[src/rtl/alu_pkg.sv]
// Shared definitions for the ALU dispatch slice: ctrl codes, data width,
// dispatcher FSM states and the queued op record.
package alu_pkg;

  localparam int DATA_W = 32;

  localparam logic [4:0] CTRL_NOP = 5'b00000;
  localparam logic [4:0] CTRL_SLL = 5'b00001;

  typedef enum logic [1:0] {
    ST_IDLE  = 2'd0,
    ST_ISSUE = 2'd1,
    ST_WAIT  = 2'd2,
    ST_RESP  = 2'd3
  } state_t;

  typedef struct packed {
    logic [DATA_W-1:0] a;
    logic [4:0]        b;
    logic [4:0]        ctrl;
  } op_t;

endpackage

[src/rtl/alu_op_fifo.sv]
// Op buffer for the dispatcher: synchronous FIFO of op_t records.
// The pointers carry one extra wrap bit so that full and empty can be told apart.
module alu_op_fifo
  import alu_pkg::*;
#(
  parameter int DEPTH = 4
) (
  input  logic clk,
  input  logic rst_n,
  input  logic push,
  input  logic pop,
  input  op_t  wdata,
  output op_t  rdata,
  output logic full,
  output logic empty
);

  localparam int AW = $clog2(DEPTH);

  op_t         mem [DEPTH];
  logic [AW:0] wr_ptr;
  logic [AW:0] rd_ptr;

  assign empty = (wr_ptr == rd_ptr);
  assign full  = (wr_ptr[AW] != rd_ptr[AW]) && (wr_ptr[AW-1:0] == rd_ptr[AW-1:0]);
  assign rdata = mem[rd_ptr[AW-1:0]];

  always_ff @(posedge clk or negedge rst_n) begin
    if (!rst_n) begin
      wr_ptr <= '0;
      rd_ptr <= '0;
    end else begin
      if (push && !full)  wr_ptr <= wr_ptr + 1'b1;
      if (pop && !empty)  rd_ptr <= rd_ptr + 1'b1;
    end
  end

  always_ff @(posedge clk) begin
    if (push && !full) mem[wr_ptr[AW-1:0]] <= wdata;
  end

endmodule

[src/rtl/alu_dispatch.sv]
// Issue stage in front of the iterative shifter: queues ops, launches SLLs,
// answers NOP/illegal ops directly. Optional WAIT watchdog: ALU_DISPATCH_TIMEOUT_EN.
//
// state    | meaning
// IDLE     | pop and decode the FIFO head when one is queued
// ISSUE    | one-cycle sh_start pulse with sh_a/sh_b presented
// WAIT     | wait for a fresh sh_done (must drop once before it counts)
// RESP     | hold the response until res_ready
module alu_dispatch
  import alu_pkg::*;
#(
  parameter int DEPTH   = 4,
  parameter int TIMEOUT = 64
) (
  input  logic              clk,
  input  logic              rst_n,
  input  logic              op_valid,
  output logic              op_ready,
  input  logic [DATA_W-1:0] op_a,
  input  logic [4:0]        op_b,
  input  logic [4:0]        op_ctrl,
  output logic [DATA_W-1:0] sh_a,
  output logic [4:0]        sh_b,
  output logic              sh_start,
  input  logic              sh_done,
  input  logic [DATA_W-1:0] sh_result,
  output logic              res_valid,
  input  logic              res_ready,
  output logic [DATA_W-1:0] res_data,
  output logic              res_err
);

  state_t state;
  op_t    wr_op;
  op_t    head;
  logic   full;
  logic   empty;
  logic   push;
  logic   pop;
  logic   seen_low;

  assign wr_op     = '{a: op_a, b: op_b, ctrl: op_ctrl};
  assign op_ready  = !full;
  assign push      = op_valid && !full;
  assign pop       = (state == ST_IDLE) && !empty;
  assign sh_start  = (state == ST_ISSUE);
  assign res_valid = (state == ST_RESP);

  alu_op_fifo #(.DEPTH(DEPTH)) u_fifo (
    .clk   (clk),
    .rst_n (rst_n),
    .push  (push),
    .pop   (pop),
    .wdata (wr_op),
    .rdata (head),
    .full  (full),
    .empty (empty)
  );

`ifdef ALU_DISPATCH_TIMEOUT_EN
  localparam int            TO_W    = $clog2(TIMEOUT + 1);
  localparam logic [TO_W-1:0] TO_LAST = TO_W'(TIMEOUT - 1);
  logic [TO_W-1:0] wait_cnt;
`else
  logic unused_timeout;
  assign unused_timeout = ^TIMEOUT;
`endif

  always_ff @(posedge clk or negedge rst_n) begin
    if (!rst_n) begin
      state    <= ST_IDLE;
      sh_a     <= '0;
      sh_b     <= '0;
      res_data <= '0;
      res_err  <= 1'b0;
      seen_low <= 1'b0;
`ifdef ALU_DISPATCH_TIMEOUT_EN
      wait_cnt <= '0;
`endif
    end else begin
      case (state)
        ST_IDLE: begin
          if (!empty) begin
            if (head.ctrl == CTRL_SLL) begin
              sh_a  <= head.a;
              sh_b  <= head.b;
              state <= ST_ISSUE;
            end else if (head.ctrl == CTRL_NOP) begin
              res_data <= head.a;
              res_err  <= 1'b0;
              state    <= ST_RESP;
            end else begin
              res_data <= '0;
              res_err  <= 1'b1;
              state    <= ST_RESP;
            end
          end
        end
        ST_ISSUE: begin
          seen_low <= 1'b0;
`ifdef ALU_DISPATCH_TIMEOUT_EN
          wait_cnt <= '0;
`endif
          state    <= ST_WAIT;
        end
        ST_WAIT: begin
          // A done level left over from the previous op only counts after it has dropped.
          if (!sh_done) seen_low <= 1'b1;
          if (seen_low && sh_done) begin
            res_data <= sh_result;
            res_err  <= 1'b0;
            state    <= ST_RESP;
          end
`ifdef ALU_DISPATCH_TIMEOUT_EN
          else if (wait_cnt == TO_LAST) begin
            res_data <= '0;
            res_err  <= 1'b1;
            state    <= ST_RESP;
          end else begin
            wait_cnt <= wait_cnt + TO_W'(1);
          end
`endif
        end
        ST_RESP: begin
          if (res_ready) state <= ST_IDLE;
        end
        default: state <= ST_IDLE;
      endcase
    end
  end

endmodule

[config.mk]
export PLATFORM = ihp-sg13g2
export DESIGN_NAME = alu_dispatch
export DESIGN_NICKNAME = d
export VERILOG_FILES = /design/src/rtl/alu_pkg.sv /design/src/rtl/alu_op_fifo.sv /design/src/rtl/alu_dispatch.sv
export SDC_FILE = /design/constraint.sdc
export NUM_CORES = 1
export LEC_CHECK = 0
export ABC_CLOCK_PERIOD_IN_PS = 1600
export BUFFER_PORTS_ARGS = -buffer_cell sg13g2_buf_2
export CORE_ASPECT_RATIO = 0.6
export CORE_MARGIN = 20
export CORE_UTILIZATION = 40
export CTS_CLUSTER_SIZE = 8
export DETAILED_ROUTE_END_ITERATION = 8
export SETUP_SLACK_MARGIN = 0.05
export SYNTH_ARGS = -nofsm -noshare
export SYNTH_HDL_FRONTEND = slang
export SYNTH_SLANG_ARGS = --single-unit
[constraint.sdc]
create_clock -name clk -period 1.6 [get_ports clk]
set_input_delay 0.08 -clock clk [delete_from_list [all_inputs] [get_ports clk]]
set_output_delay 0.08 -clock clk [all_outputs]
set_load 0.1 [all_outputs]
-- Word-level counts from Yosys, hierarchy flattened
Memories as Yosys holds them, arrays and structs flattened.
Index checks and enable logic that the tools add are counted.
- flip-flop bits (word level): 79
- bits in latches: 0
- bits in writable memories: 168
- memory bits (read-only): 0
- output and inout port bits: 73
- word-level logic and storage cells: 59
- memories kept: 1
- memory list (memory ; depth ; bits a word ; rd ports ; clocked after memory_dff ; write ports ; RTL line ; text):
    u_fifo.mem ; 4 ; 42 ; 1 ; 0 ; 1 ; alu_op_fifo.sv:20 ; op_t mem [DEPTH];
- $add $sub $neg: 2
- multipliers: 0
- divide/modulo/power cells: 0
- order comparisons: 0
- eq/ne operators: 12
- shift operators: 0
- mux-type cells: 19
- bitwise logic cells: 1
- reductions and logical operators: 16
- operators by type and width (kind ; number):
    $mux 32 ; 4
    $pmux 32 s2 ; 1
    $mux 2 ; 4
    $ne 2x2->1 const B ; 4
    $pmux 2 s4 ; 1
    $mux 1 ; 7
    $add 3x1->3 const B ; 2
    $logic_and 1x1->1 ; 6
    $reduce_and 3->1 ; 2
    $eq 5x1->1 const B ; 1
    $logic_not 5->1 ; 1
    $eq 2x2->1 const B ; 2
    $pmux 1 s2 ; 2
    $reduce_and 4->1 ; 1
    $reduce_bool 2->1 ; 2
    $eq 3x3->1 ; 1
    $eq 2x1->1 const B ; 1
    $eq 2x2->1 ; 1
    $logic_not 1->1 ; 2
    $logic_not 2->1 ; 1
    $ne 2x1->1 const B ; 1
    $reduce_and 2->1 ; 1
    $ne 1x1->1 ; 1
    $not 1->1 ; 1

-- Logic depth before layout (Yosys ltp)
Gate-level depths: netlist of run 1.
- depth after elaboration: 7
- gate-level depth with buffers: 9

-- Modules after synthesis
A second synthesis of run 1 with hierarchy kept.
- cell total of the unflattened synthesis: 736
- area total of the unflattened synthesis: 20508.1 µm²
- by module, submodules not included (module ; instances ; cells an instance ; area each (µm²)):
    alu_op_fifo ; 1 ; 448 ; 14446.3
    alu_dispatch ; 1 ; 288 ; 6061.9

-- Worst setup path after synthesis of run 1
Ideal clock, no wire load.
- path kind: register -> register
- start: register u_fifo.rd_ptr[0]
- end: memory u_fifo.mem[0][10] in the netlist's numbering
- library setup time: 122 ps
- data arrival time: 1274 ps
- data required time: 1478 ps
- path slack: 204 ps
- cell stages (with the launch flop): 10
- path buffers: 4
- period minus slack after synthesis: 1396 ps
- cells stage by stage: dfrbpq_1 -> buf_8 -> xnor2_1 -> nand3b_1 -> buf_2 -> nand2_1 -> nor3_1 -> buf_2 -> buf_8 -> mux2_1
- longest elaborated chain between the ends: 7
- ends and longest elaborated chain (item ; RTL line ; text):
    start: declaration ; alu_op_fifo.sv:22 ; logic [AW:0] rd_ptr;
    start signal: assignment ; alu_op_fifo.sv:34 ; if (pop && !empty) rd_ptr <= rd_ptr + 1'b1;
    $eq 2x2->1 * ; alu_op_fifo.sv:25 ; assign full = (wr_ptr[AW] != rd_ptr[AW]) && (wr_ptr[AW-1:0] == rd_ptr[AW-1:0]);
    $logic_and 1x1->1 * ; alu_op_fifo.sv:25 ;
    $logic_not 1->1 * ; -- ;
    via op_ready ; alu_dispatch.sv:18 ; output logic op_ready,
    $logic_and 1x1->1 ; alu_dispatch.sv:44 ; assign push = op_valid && !full;
    $logic_and 1x1->1 * ; alu_op_fifo.sv:39 ; if (push && !full) mem[wr_ptr[AW-1:0]] <= wdata;
    $mux 1 * ; alu_op_fifo.sv:39 ;
    $mux 1 (not written as such) * ; alu_op_fifo.sv:39 ;
    end: declaration ; alu_op_fifo.sv:20 ;
The timed path passes the listed nets; every way through them passes the cells marked *.

-- Worst setup path in the final report of run 1
- start: register u_fifo.rd_ptr[1]
- end: register res_data[11]
- longest elaborated chain between the ends: 6
- elaborated cells on any way between the ends: 11
- classes of those cells: 4 x eq/ne; 4 x mux; 2 x reduce/logical; 1 x memory
- ends and longest elaborated chain (item ; RTL line ; text):
    $mem_v2 4x42 ; -- ;
    $logic_not 5->1 ; alu_dispatch.sv:88 ; end else if (head.ctrl == CTRL_NOP) begin
    $mux 32 ; alu_dispatch.sv:88 ;
    $mux 32 ; alu_dispatch.sv:84 ; if (head.ctrl == CTRL_SLL) begin
    $mux 32 ; alu_dispatch.sv:83 ; if (!empty) begin
    $pmux 32 s2 ; alu_dispatch.sv:81 ; case (state)
    end signal: assignment ; alu_dispatch.sv:89 ; res_data <= head.a;
    end signal: assignment ; alu_dispatch.sv:110 ; res_data <= sh_result;
    end: declaration ; alu_dispatch.sv:29 ; output logic [DATA_W-1:0] res_data,
Several ways; a longest one is shown, not always the timed one. The select of a mux whose other input is x is not followed.
A chain may end at the register's enable or synchronous reset.

==> results of run 1 <==
state kept, by name (all words and copies together), names as in the netlist:
signal,count
sh_a,32
sh_b,5
res_data,32
u_fifo.wr_ptr,3
seen_low,1
u_fifo.mem,168
u_fifo.rd_ptr,3
state,2
res_err,1
placed cells by master, fill, tap and decap left out, drive strengths merged:
cell type,n
mux4,40
nand4,3
nor2,2
nor2b,1
dfrbpq,247
and2,34
nand2,7
nand2b,1
nand3b,1
or2,11
buf,293
dlygate4sd3,2
o21ai,3
inv,7
a22oi,2
xnor2,9
nor3,4
a21o,32
nor4,1
tiehi,168
mux2,237
a21oi,3
nand3,3
timing repair:
item | CTS | global route
endpoints found under the hold margin | 3 | 0
hold buffers | 2 | 0
pin swaps | 1 | 2
setup endpoints to repair | 132 | 178
gates resized for setup | 11 | 12
setup buffers | 3 | 6
cells by family after synthesis:
kind of cell,count (synthesis),synth area share [%]
muxes,277,29.2
DFF,247,60.7
and+or+nand+nor,68,3.16
buffers and inverters,54,3.60
AOI/OAI and AO/OA,40,2.60
xor gates and xnor gates,9,0.656
other,1,0.0364
metal layers:
| metal | vias up | global-route usage (%) | share of wire [%] |
|---|---|---|---|
| Metal1 | 3426 | - | - |
| Metal5 | - | 0 | 0 |
| Metal2 | 2779 | 14.9 | 50 |
| Metal3 | 14 | 12.6 | 50 |
| Metal4 | 0 | 0 | 0.26 |
critical path: cells and delay by family, from the launching register on:
family / cells / cell delay (ns)
flops: 1 / 0.22
compound gates: 1 / 0.13
mux: 2 / 0.39
simple gates: 1 / 0.18
buf+inv: 3 / 0.44
final cells by class:
type / instances / share of cell area (%)
tie: 168 / 4.92
timing repair buffer: 254 / 9.91
multi-input combinational: 394 / 28.7
inverter: 6 / 0.132
clock inverter: 1 / 0.0220
sequential: 247 / 48.8
clock buffer: 41 / 7.50
through the flow:
stage	hold slack [ns]	util, %	power (mW)
final	0.0412	50.7	29.4
after global routing	0.00424	50.7	30.6
after global placement	0.234	46.5	23.8
after floorplan	0.160	-	21.6
after CTS	0.000816	50.5	29.6
after detailed placement	0.238	46.5	23.9
power breakdown:
group	internal [mW]	switching, mW
clock network	3.73	1.86
registers	12.6	1.07
logic	4.61	5.54
total	21.0	8.46
path summary, 6_finish.rpt:
check                                     to  cells past startpoint  slack (ns)
setup reg to reg                res_data[11]                      7        0.12
setup / recovery                res_data[11]                      7        0.12
hold reg to reg                      res_err                      2        0.29
hold / removal             u_fifo.mem[3][15]                      2        0.04
max in group asynchronous       res_data[12]                      3        1.00
min in group asynchronous           sh_a[25]                      1        0.08
==> run_results.csv, run 1 <==
group,metric,value,unit
yosys,synth-warning-count,1,
pwr,p_leak,1700,nW
detailed_routing,wl,36600,um
detailed_routing,route.detailed.drc,0,
finish,syn_to_final_growth,24.4,%
detailed_routing,dr_total_vias,6219,
run,cap_violations,0,
pwr,power_density,1190,nW/um^2
floorplanning,core-area,48900,sq um
clock_network,ctsRootBufferMaster,"buf_16",
yosys,synth.avg_cell_area,28.6,sq um
placed_design,io_buffers,151,
global_routing,grt_max_degree,9,
setup_path,required,1.74,ns
global_routing,grt.overflow.total,0,
sta,max_slew.worst_pin.slew,0.316,ns
finish,fin_cells,1111,
yosys,yosys_register_bits,247,
yosys,syn-cell-area,19900,sq um
finish,multi_input_area,7120,sq um
placed_design,dp_slack,0.00457,ns
sta,slew_violations,0,
run_status,status,"finished clean",
worst_hold_path,hp-class,"primary input to register",
detailed_routing,wl_metal4,96,um
yosys,synthCells,696,
sta,rsz0062_at_grt,"yes",
yosys,seq_area_frac_synth,60.7,%
floorplanning,dieWidth,328,um
sta,finalSetupViolations,0,
placed_design,dp.cells,1058,
placed_design,place_area,22700,sq um
floorplanning,die_area,69900,sq um
setup_path,startpoint,"u_fifo.rd_ptr[1]",
sta,min_period,1.48,ns
floorplanning,tap_cells,0,
yosys,synth.distinct_cells,27,
detailed_routing,metal3_length,18200,um
yosys,synth_top_area_share,60.7,%
detailed_routing,drt-metal2-wl,18300,um
clock_network,cts_buffers,40,
setup_path,cp_cell_sequence,"buf_1 > mux4_1 > nor4_2 > buf_4 > buf_2 > a21o_2 > mux2_1",
worst_hold_path,hp-start,"op_a[5]",
sta,clock_skew,0.00493,ns
floorplanning,start_util,40.7,%
setup_path,reg2reg_from,"u_fifo.rd_ptr[1]",
detailed_routing,ant_nets,0,
yosys,synthTopCellsByArea,"dfrbpq_1 (61%), mux2_1 (22%), mux4_1 (7.6%)",
global_routing,grt_pass1_wl,54400,um
yosys,yosysMostFrequentCell,"dfrbpq_1",
finish,n_antenna_cell,0,
clock_network,cts_tree,"done",
pwr,ir_worst_vdd,0.0188,V
yosys,synthTopCellsByCount,"dfrbpq_1 (247), mux2_1 (237), mux4_1 (40), and2_1 (34), a21o_2 (20)",
detailed_routing,drtPass1Iterations,4,
global_routing,antenna_found_initial,0,
placed_design,gp_congestion,0.528,
setup_path,cp_slowest_cell,"mux4_1",
finish,layout-drive-gt1-share,24.8,%
placed_design,hpwlAfterDp,28100,um
global_routing,grt_use_total,6.84,%
setup_path,cp_max_fo,8,
clock_network,htreeDepth,3,
finish,layout.nets,1190,
setup_path,cp.arrival,1.62,ns
floorplanning,rows,45,
sta,finalCritPeriodShare,92.8,%
setup_path,critPathLaunchType,"register",
finish,fill_cells,2608,
detailed_routing,viasPerCell,5.60,
sta,max_slew_margin,87.4,%
setup_path,critPathCaptureType,"register",
finish,regArea,12100,sq um
global_routing,grt_pass1_vias,7164,
floorplanning,ioPinCount,152,
clock_network,cts_max_path_buffers,3,
clock_network,path_clk_slew,0.02,ns
detailed_routing,drt-wirelength-per-cell,32.9,um
clock_network,numClockSinks,247,
sta,drv_fanout,0,
detailed_routing,drt_iter0_markers,160,
clock_network,insertion_delay,0.26,ns
setup_path,slowest_delay,0.30,ns
sta,setup_slack,0.116,ns
sta,timing_hold_violations_final,0,
sta,fin_setup_tns,0,ns
yosys,synthFlopType,"dfrbpq_1",
sta,clock.fmax,674,MHz
floorplanning,die_h,213,um
finish,final_area,24800,sq um
yosys,yosys.area.top_type,"dfrbpq_1",
setup_path,criticalPathCategory,"register to register",
Note: power is estimated with default switching activity, not from simulation.
==> inputs of run 2 (changes only) <==
--- a/config.mk
+++ b/config.mk
@@ -5,7 +5,7 @@
 export SDC_FILE = /design/constraint.sdc
 export NUM_CORES = 1
 export LEC_CHECK = 0
-export ABC_CLOCK_PERIOD_IN_PS = 1600
+export ABC_CLOCK_PERIOD_IN_PS = 1900
 export BUFFER_PORTS_ARGS = -buffer_cell sg13g2_buf_2
 export CORE_ASPECT_RATIO = 0.6
 export CORE_MARGIN = 20
@@ -15,4 +15,5 @@
 export SETUP_SLACK_MARGIN = 0.05
 export SYNTH_ARGS = -nofsm -noshare
 export SYNTH_HDL_FRONTEND = slang
+export SYNTH_HIERARCHICAL = 1
 export SYNTH_SLANG_ARGS = --single-unit
==> constraint.sdc (replaced) <==
create_clock -name clk -period 1.9 [get_ports clk]
set_input_delay 0.095 -clock clk [delete_from_list [all_inputs] [get_ports clk]]
set_output_delay 0.095 -clock clk [all_outputs]
set_load 0.1 [all_outputs]
==> run 2 against run 1 <==
  * Highest routed layer is now Metal5
  * Critical endpoint is now sh_a[27]
  * Count of clock-buffer cells in the layout did not move
  * Routed wire length increased by 5.1%
  * Design area is 0.93% lower
  * Worst setup slack gained 0.087 ns
  * Largest cell class unchanged
  * Sequential share of layout area grew 0.44 points
  * Flip-flop and latch count did not move
  * Clock skew about the same
  * Maximum frequency fell by 13%
  * Global-route usage up 0.23 points
  * Synthesized area increased by 2.9%
==> run_results.csv, run 2 <==
group,metric,value,unit
run_status,status,"finished clean",
setup_path,slowest_delay,0.25,ns
pwr,p_seq_share,46.9,%
finish,fill_cells,2685,
clock_network,ctsRootBufferMaster,"buf_16",
run,cap_violations,0,
floorplanning,core-area,49600,sq um
pwr,p_leak,1750,nW
worst_hold_path,hp-start,"op_a[15]",
finish,mostFrequentLayoutCells,"dfrbpq_1 (247), mux2_1 (173), buf_2 (172)",
detailed_routing,wl,38500,um
yosys,synth_top_area_share,59.0,%
setup_path,regToRegSetupSlack,0.20,ns
floorplanning,dieWidth,332,um
yosys,synth-warning-count,4,
sta,drv_fanout,0,
placed_design,io_buffers,151,
worst_hold_path,worstHoldPathCells,2,
sta,max_slew_margin,82.7,%
setup_path,critPathLaunchType,"register",
finish,syn_to_final_growth,19.8,%
yosys,yosysMostFrequentCell,"dfrbpq_1",
setup_path,cp_max_fo,8,
yosys,seq_area_frac_synth,59.0,%
sta,clock.fmax,589,MHz
sta,fin_setup_tns,0,ns
clock_network,numClockSinks,247,
yosys,syn-cell-area,20500,sq um
detailed_routing,route.detailed.drc,0,
pwr,clkPwrFrac,19.5,%
setup_path,critPathCaptureType,"register",
pwr,p_sw,6.90,mW
yosys,synth.distinct_cells,29,
detailed_routing,ant_nets,0,
global_routing,grt_pass1_wl,57700,um
floorplanning,die_h,215,um
worst_hold_path,min_to,"u_fifo/mem[2][25]",
setup_path,rr_endpoint,"sh_a[27]",
sta,rsz0062_at_grt,"no",
clock_network,insertion_delay,0.26,ns
pwr,p_comb_share,33.6,%
detailed_routing,drtPass1Iterations,4,
sta,max_slew.worst_pin.slew,0.434,ns
detailed_routing,dr_total_vias,6611,
setup_path,required,2.04,ns
yosys,yosys.area.top_type,"dfrbpq_1",
placed_design,hpwlAfterDp,29900,um
yosys,synthTopCellsByCount,"dfrbpq_1 (247), mux2_1 (173), nand2_1 (70), mux4_1 (42), a21oi_1 (38)",
floorplanning,die_area,71600,sq um
sta,finalSetupViolations,0,
clock_network,cts_max_path_buffers,3,
pwr,power_density,983,nW/um^2
global_routing,grt_use_total,7.07,%
finish,final_common_cell,"dfrbpq_1",
floorplanning,rows,45,
global_routing,antenna_found_initial,0,
yosys,synthTopCellsByArea,"dfrbpq_1 (59%), mux2_1 (15%), mux4_1 (7.8%)",
sta,timing_hold_violations_final,0,
clock_network,path_clk_slew,0.02,ns
placed_design,gp_congestion,0.562,
clock_network,htreeDepth,3,
pwr,ir_worst_vdd,0.0116,V
finish,n_antenna_cell,0,
sta,finalCritPeriodShare,89.3,%
setup_path,reg2reg_from,"u_fifo/rd_ptr[0]",
finish,final_util,49.5,%
clock_network,cts_tree,"done",
floorplanning,ioPinCount,152,
setup_path,critPathBufInv,3,
detailed_routing,viasPerCell,5.77,
floorplanning,start_util,41.3,%
sta,slew_violations,0,
finish,layout.nets,1224,
setup_path,criticalPathCategory,"register to register",
floorplanning,tap_cells,0,
finish,largest_register_ffs,168,
detailed_routing,drt-wirelength-per-cell,33.6,um
yosys,synthFlopType,"dfrbpq_1",
yosys,synthCells,736,
clock_network,cts_buffers,40,
worst_hold_path,hp-class,"primary input to register",
finish,layout-drive-gt1-share,22.6,%
global_routing,grt_pass1_vias,7643,
global_routing,grt_max_degree,9,
global_routing,grt.overflow.total,0,
detailed_routing,drt_iter0_markers,161,
setup_path,cp_num_cells,7,
sta,clock_skew,0.00505,ns
pwr,intPower,17.3,mW
yosys,yosys_register_bits,247,
setup_path,cp_cell_sequence,"buf_8 > mux4_1 > nor4_2 > nand3_1 > buf_4 > buf_1 > mux2_1",
setup_path,path_delay_family,"buffers and inverters",
setup_path,cp.arrival,1.84,ns
setup_path,cp_slowest_cell,"dfrbpq_1",
pwr,swShare,28.6,%
sta,min_period,1.70,ns
setup_path,r2r_cells,7,
yosys,synth.avg_cell_area,27.9,sq um
-- run 2: cell count changes in the layout (fill, tap and decap cells not counted), moves of 27 or more --
cell	change
mux2_1	-64
nand2_1	+63
a21oi_1	+35
mux2_2	+32
and2_1	-30
buf_1	+27
-- run 2: routing by layer --
metal | vias up | global-route usage, % | routed length (um)
Metal2 | 3051 | 15.0 | 18300
Metal3 | 24 | 13.4 | 20100
Metal1 | 3534 | - | -
Metal5 | - | 0 | 2
Metal4 | 2 | 0 | 120
-- run 2: repair_timing --
| item | in CTS | in global routing |
|---|---|---|
| setup endpoints to repair | 0 | 0 |
| setup buffers | 0 | 0 |
| hold buffers | 1 | 0 |
| endpoints found under the hold margin | 1 | 0 |
| gates resized for setup | 0 | 0 |
-- run 2: cells by family (layout without fill, tap and decap cells) --
| kind of cell | after synthesis | in the layout | share of synthesized area (%) |
|---|---|---|---|
| XOR/XNOR | 8 | 8 | 0.566 |
| multiplexers | 247 | 247 | 26.2 |
| buffers and inverters | 60 | 302 | 6.29 |
| AO/OA/AOI/OAI | 75 | 75 | 3.89 |
| flip-flops | 247 | 247 | 59.0 |
| other | 1 | 168 | 0.0354 |
| AND/OR/NAND/NOR | 98 | 98 | 3.99 |
-- run 2: final cells by class --
type / instances / area [sq um] / share of cell area [%]
Clock buffer: 41 / 1860 / 7.57
Clock inverter: 1 / 5.44 / 0.0222
Inverter: 7 / 38.1 / 0.155
Multi-Input combinational cell: 428 / 7110 / 28.9
Sequential cell: 247 / 12100 / 49.3
Tie cell: 168 / 1220 / 4.96
Timing Repair Buffer: 253 / 2230 / 9.09
-- run 2: stage by stage --
stage	power [mW]	cells	setup WS, ns	hold slack [ns]	cell area (sq um)
2_1_floorplan	18.0	903	0.234	0.169	21700
6_report	24.2	1145	0.202	0.0520	24600
5_1_grt	25.1	1145	0.0568	0.0239	24600
4_1_cts	24.3	1145	0.179	0.00811	24600
3_5_place_dp	19.6	1102	0.185	0.259	22700
3_3_place_gp	19.5	1102	0.232	0.250	22700
-- run 2: how the worst max path moves through the flow --
stage | from | endpoint | slack (ns)
4_1_cts | u_fifo/rd_ptr[0] | sh_a[15] | 0.18
6_report | u_fifo/rd_ptr[0] | sh_a[27] | 0.20
5_1_grt | u_fifo/rd_ptr[0] | sh_a[17] | 0.06
3_5_place_dp | u_fifo/rd_ptr[0] | sh_a[15] | 0.18
3_3_place_gp | u_fifo/rd_ptr[0] | sh_a[15] | 0.23
2_1_floorplan | u_fifo/rd_ptr[0] | sh_a[10] | 0.23
-- run 2: power groups by stage --
stage / combinational (mW) / clock, mW / sequential [mW]
after floorplan: 5.20 / 0 / 12.8
after global placement: 8.09 / 0 / 11.4
after detailed placement: 8.18 / 0 / 11.4
after CTS: 8.22 / 4.75 / 11.3
after global routing: 8.68 / 4.95 / 11.5
final: 8.12 / 4.71 / 11.3
==> inputs of run 3 (changes only) <==
--- a/config.mk
+++ b/config.mk
@@ -7,12 +7,11 @@
 export LEC_CHECK = 0
 export ABC_CLOCK_PERIOD_IN_PS = 1900
 export BUFFER_PORTS_ARGS = -buffer_cell sg13g2_buf_2
-export CORE_ASPECT_RATIO = 0.6
+export CORE_ASPECT_RATIO = 1.5
 export CORE_MARGIN = 20
 export CORE_UTILIZATION = 40
 export CTS_CLUSTER_SIZE = 8
 export DETAILED_ROUTE_END_ITERATION = 8
-export SETUP_SLACK_MARGIN = 0.05
 export SYNTH_ARGS = -nofsm -noshare
 export SYNTH_HDL_FRONTEND = slang
 export SYNTH_HIERARCHICAL = 1
==> run 3 against run 2 <==
  * Register-to-register slack barely moved
  * Critical path type unchanged
  * Sequential power about the same
  * Combinational power shrank 0.5%
  * Die area is 0.31% lower
  * Worst setup slack better by 0.011 ns
==> run_results.csv, run 3 (same netlist as run 2, synthesis figures left out) <==
group,metric,value,unit
run_status,status,"finished clean",
global_routing,grt_use_total,6.94,%
sta,drv_fanout,0,
pwr,swShare,28.5,%
finish,n_antenna_cell,0,
sta,hold_ws,0.0482,ns
finish,largest_register_ffs,168,
floorplanning,core-area,50200,sq um
detailed_routing,drt_iter0_markers,270,
setup_path,cp.arrival,1.86,ns
placed_design,gp_congestion,0.524,
clock_network,htreeDepth,3,
setup_path,rr_endpoint,"sh_b[2]",
finish,mostFrequentLayoutCells,"dfrbpq_1 (247), buf_2 (177), mux2_1 (173)",
floorplanning,dieWidth,225,um
placed_design,io_buffers,151,
global_routing,grt_pass1_wl,56400,um
floorplanning,rows,72,
pwr,intPower,16.9,mW
sta,max_slew_margin,84.5,%
pwr,p_leak,1760,nW
floorplanning,die_area,71400,sq um
pwr,clkPwrFrac,18.1,%
global_routing,grt.overflow.total,0,
clock_network,cts_resized,0,
finish,final_common_cell,"dfrbpq_1",
clock_network,cts_buffers,40,
detailed_routing,dr_total_vias,6664,
clock_network,ctsRootBufferMaster,"buf_8",
sta,min_period,1.69,ns
sta,timing_hold_violations_final,0,
finish,layout.nets,1257,
worst_hold_path,hp-start,"sh_result[22]",
pwr,p_seq_share,47.7,%
pwr,p_sw,6.76,mW
sta,max_slew.worst_pin.slew,0.390,ns
pwr,p_comb_share,34.1,%
clock_network,cts_max_path_buffers,3,
placed_design,dp_slack,0.228,ns
setup_path,cp_max_fo,8,
global_routing,antenna_found_initial,0,
detailed_routing,drt-wirelength-per-cell,31.9,um
sta,setup_slack,0.213,ns
floorplanning,ioPinCount,152,
detailed_routing,route.detailed.drc,0,
finish,syn_to_final_growth,21.9,%
global_routing,grt_max_degree,9,
sta,finalSetupViolations,0,
sta,rsz0062_at_grt,"no",
floorplanning,tap_cells,0,
sta,fin_setup_tns,0,ns
clock_network,post_cts.repair.setup_buffers,0,
setup_path,reg2reg_from,"u_fifo/rd_ptr[1]",
pwr,power_density,947,nW/um^2
finish,layout-drive-gt1-share,22.2,%
sta,clock.fmax,593,MHz
sta,finalCritPeriodShare,88.8,%
sta,clock_skew,0.00638,ns
finish,final_util,49.8,%
pwr,fin_total_pwr,23.7,mW
clock_network,path_clk_slew,0.03,ns
setup_path,criticalPathCategory,"register to register",
floorplanning,start_util,40.9,%
detailed_routing,viasPerCell,5.66,
worst_hold_path,hp-class,"primary input to register",
sta,slew_violations,0,
worst_hold_path,worstHoldPathCells,4,
setup_path,critPathCaptureType,"register",
clock_network,cts_hold_buf,39,
floorplanning,die_h,317,um
setup_path,regToRegSetupSlack,0.21,ns
setup_path,critPathLaunchType,"register",
worst_hold_path,min_to,"res_data[22]",
clock_network,insertion_delay,0.29,ns
clock_network,numClockSinks,247,
placed_design,hpwlAfterDp,28900,um
clock_network,cts_tree,"done",
pwr,ir_worst_vdd,0.00941,V
global_routing,grt_pass1_vias,7484,
setup_path,r2r_cells,7,
detailed_routing,wl,37600,um
detailed_routing,drtPass1Iterations,4,
detailed_routing,ant_nets,0,
run,cap_violations,0,
setup_path,required,2.07,ns
## run 3: changes by cell type in the layout (fill, tap and decap cells not counted)
cell / delta
dlygate4sd3_1: +42
buf_1: -11
buf_8: +11
buf_16: -9
buf_2: +5
buf_4: -5
## run 3: worst max-delay path: stages (launching register included)
cell and delay, ns:
dfrbpq_1 0.23, buf_1 0.23, mux4_1 0.19, nor4_2 0.21, nand3_1 0.21, buf_2 0.18
buf_2 0.15, mux2_1 0.15
## run 3: metrics by stage
stage	area (sq um)	instances
floorplan	21700	903
global placement	22600	1093
detailed placement	22600	1093
CTS	24900	1174
global route	25000	1178
finish	25000	1178
## run 3: power groups by stage
stage | sequential (mW) | clock [mW] | combinational (mW)
2_1_floorplan | 12.8 | 0 | 5.20
3_3_place_gp | 11.3 | 0 | 8.04
4_1_cts | 11.3 | 4.35 | 8.19
3_5_place_dp | 11.4 | 0 | 8.10
5_1_grt | 11.5 | 4.55 | 8.67
6_report | 11.3 | 4.29 | 8.08
## run 3: layout make-up
type,instances,area [sq um]
timing repair buffer,286,2860
inverter,7,38.1
tie,168,1220
clock buffer,41,1660
multi-input combinational,428,7110
fill,2743,25200
sequential,247,12100
clock inverter,1,5.44
## run 3: how the worst max path moves through the flow
| stage | startpoint | end | slack, ns | cells after the start |
|---|---|---|---|---|
| after floorplan | u_fifo/rd_ptr[0] | sh_a[10] | 0.23 | 9 |
| after global placement | u_fifo/rd_ptr[0] | res_data[5] | 0.28 | 7 |
| after detailed placement | u_fifo/rd_ptr[0] | sh_b[0] | 0.23 | 7 |
| after CTS | u_fifo/rd_ptr[1] | res_data[14] | 0.20 | 9 |
| after global routing | u_fifo/rd_ptr[1] | res_data[17] | 0.07 | 9 |
| final | u_fifo/rd_ptr[1] | sh_b[2] | 0.21 | 7 |
## run 3: per-layer routing
metal	track usage, %	wire (um)	vias to the layer above	part of all wire (%)
Metal1	-	-	3612	-
Metal2	18.0	21100	3007	56
Metal3	10.4	15800	45	42
Metal4	0.145	632	0	1.7
Metal5	0	0	-	0
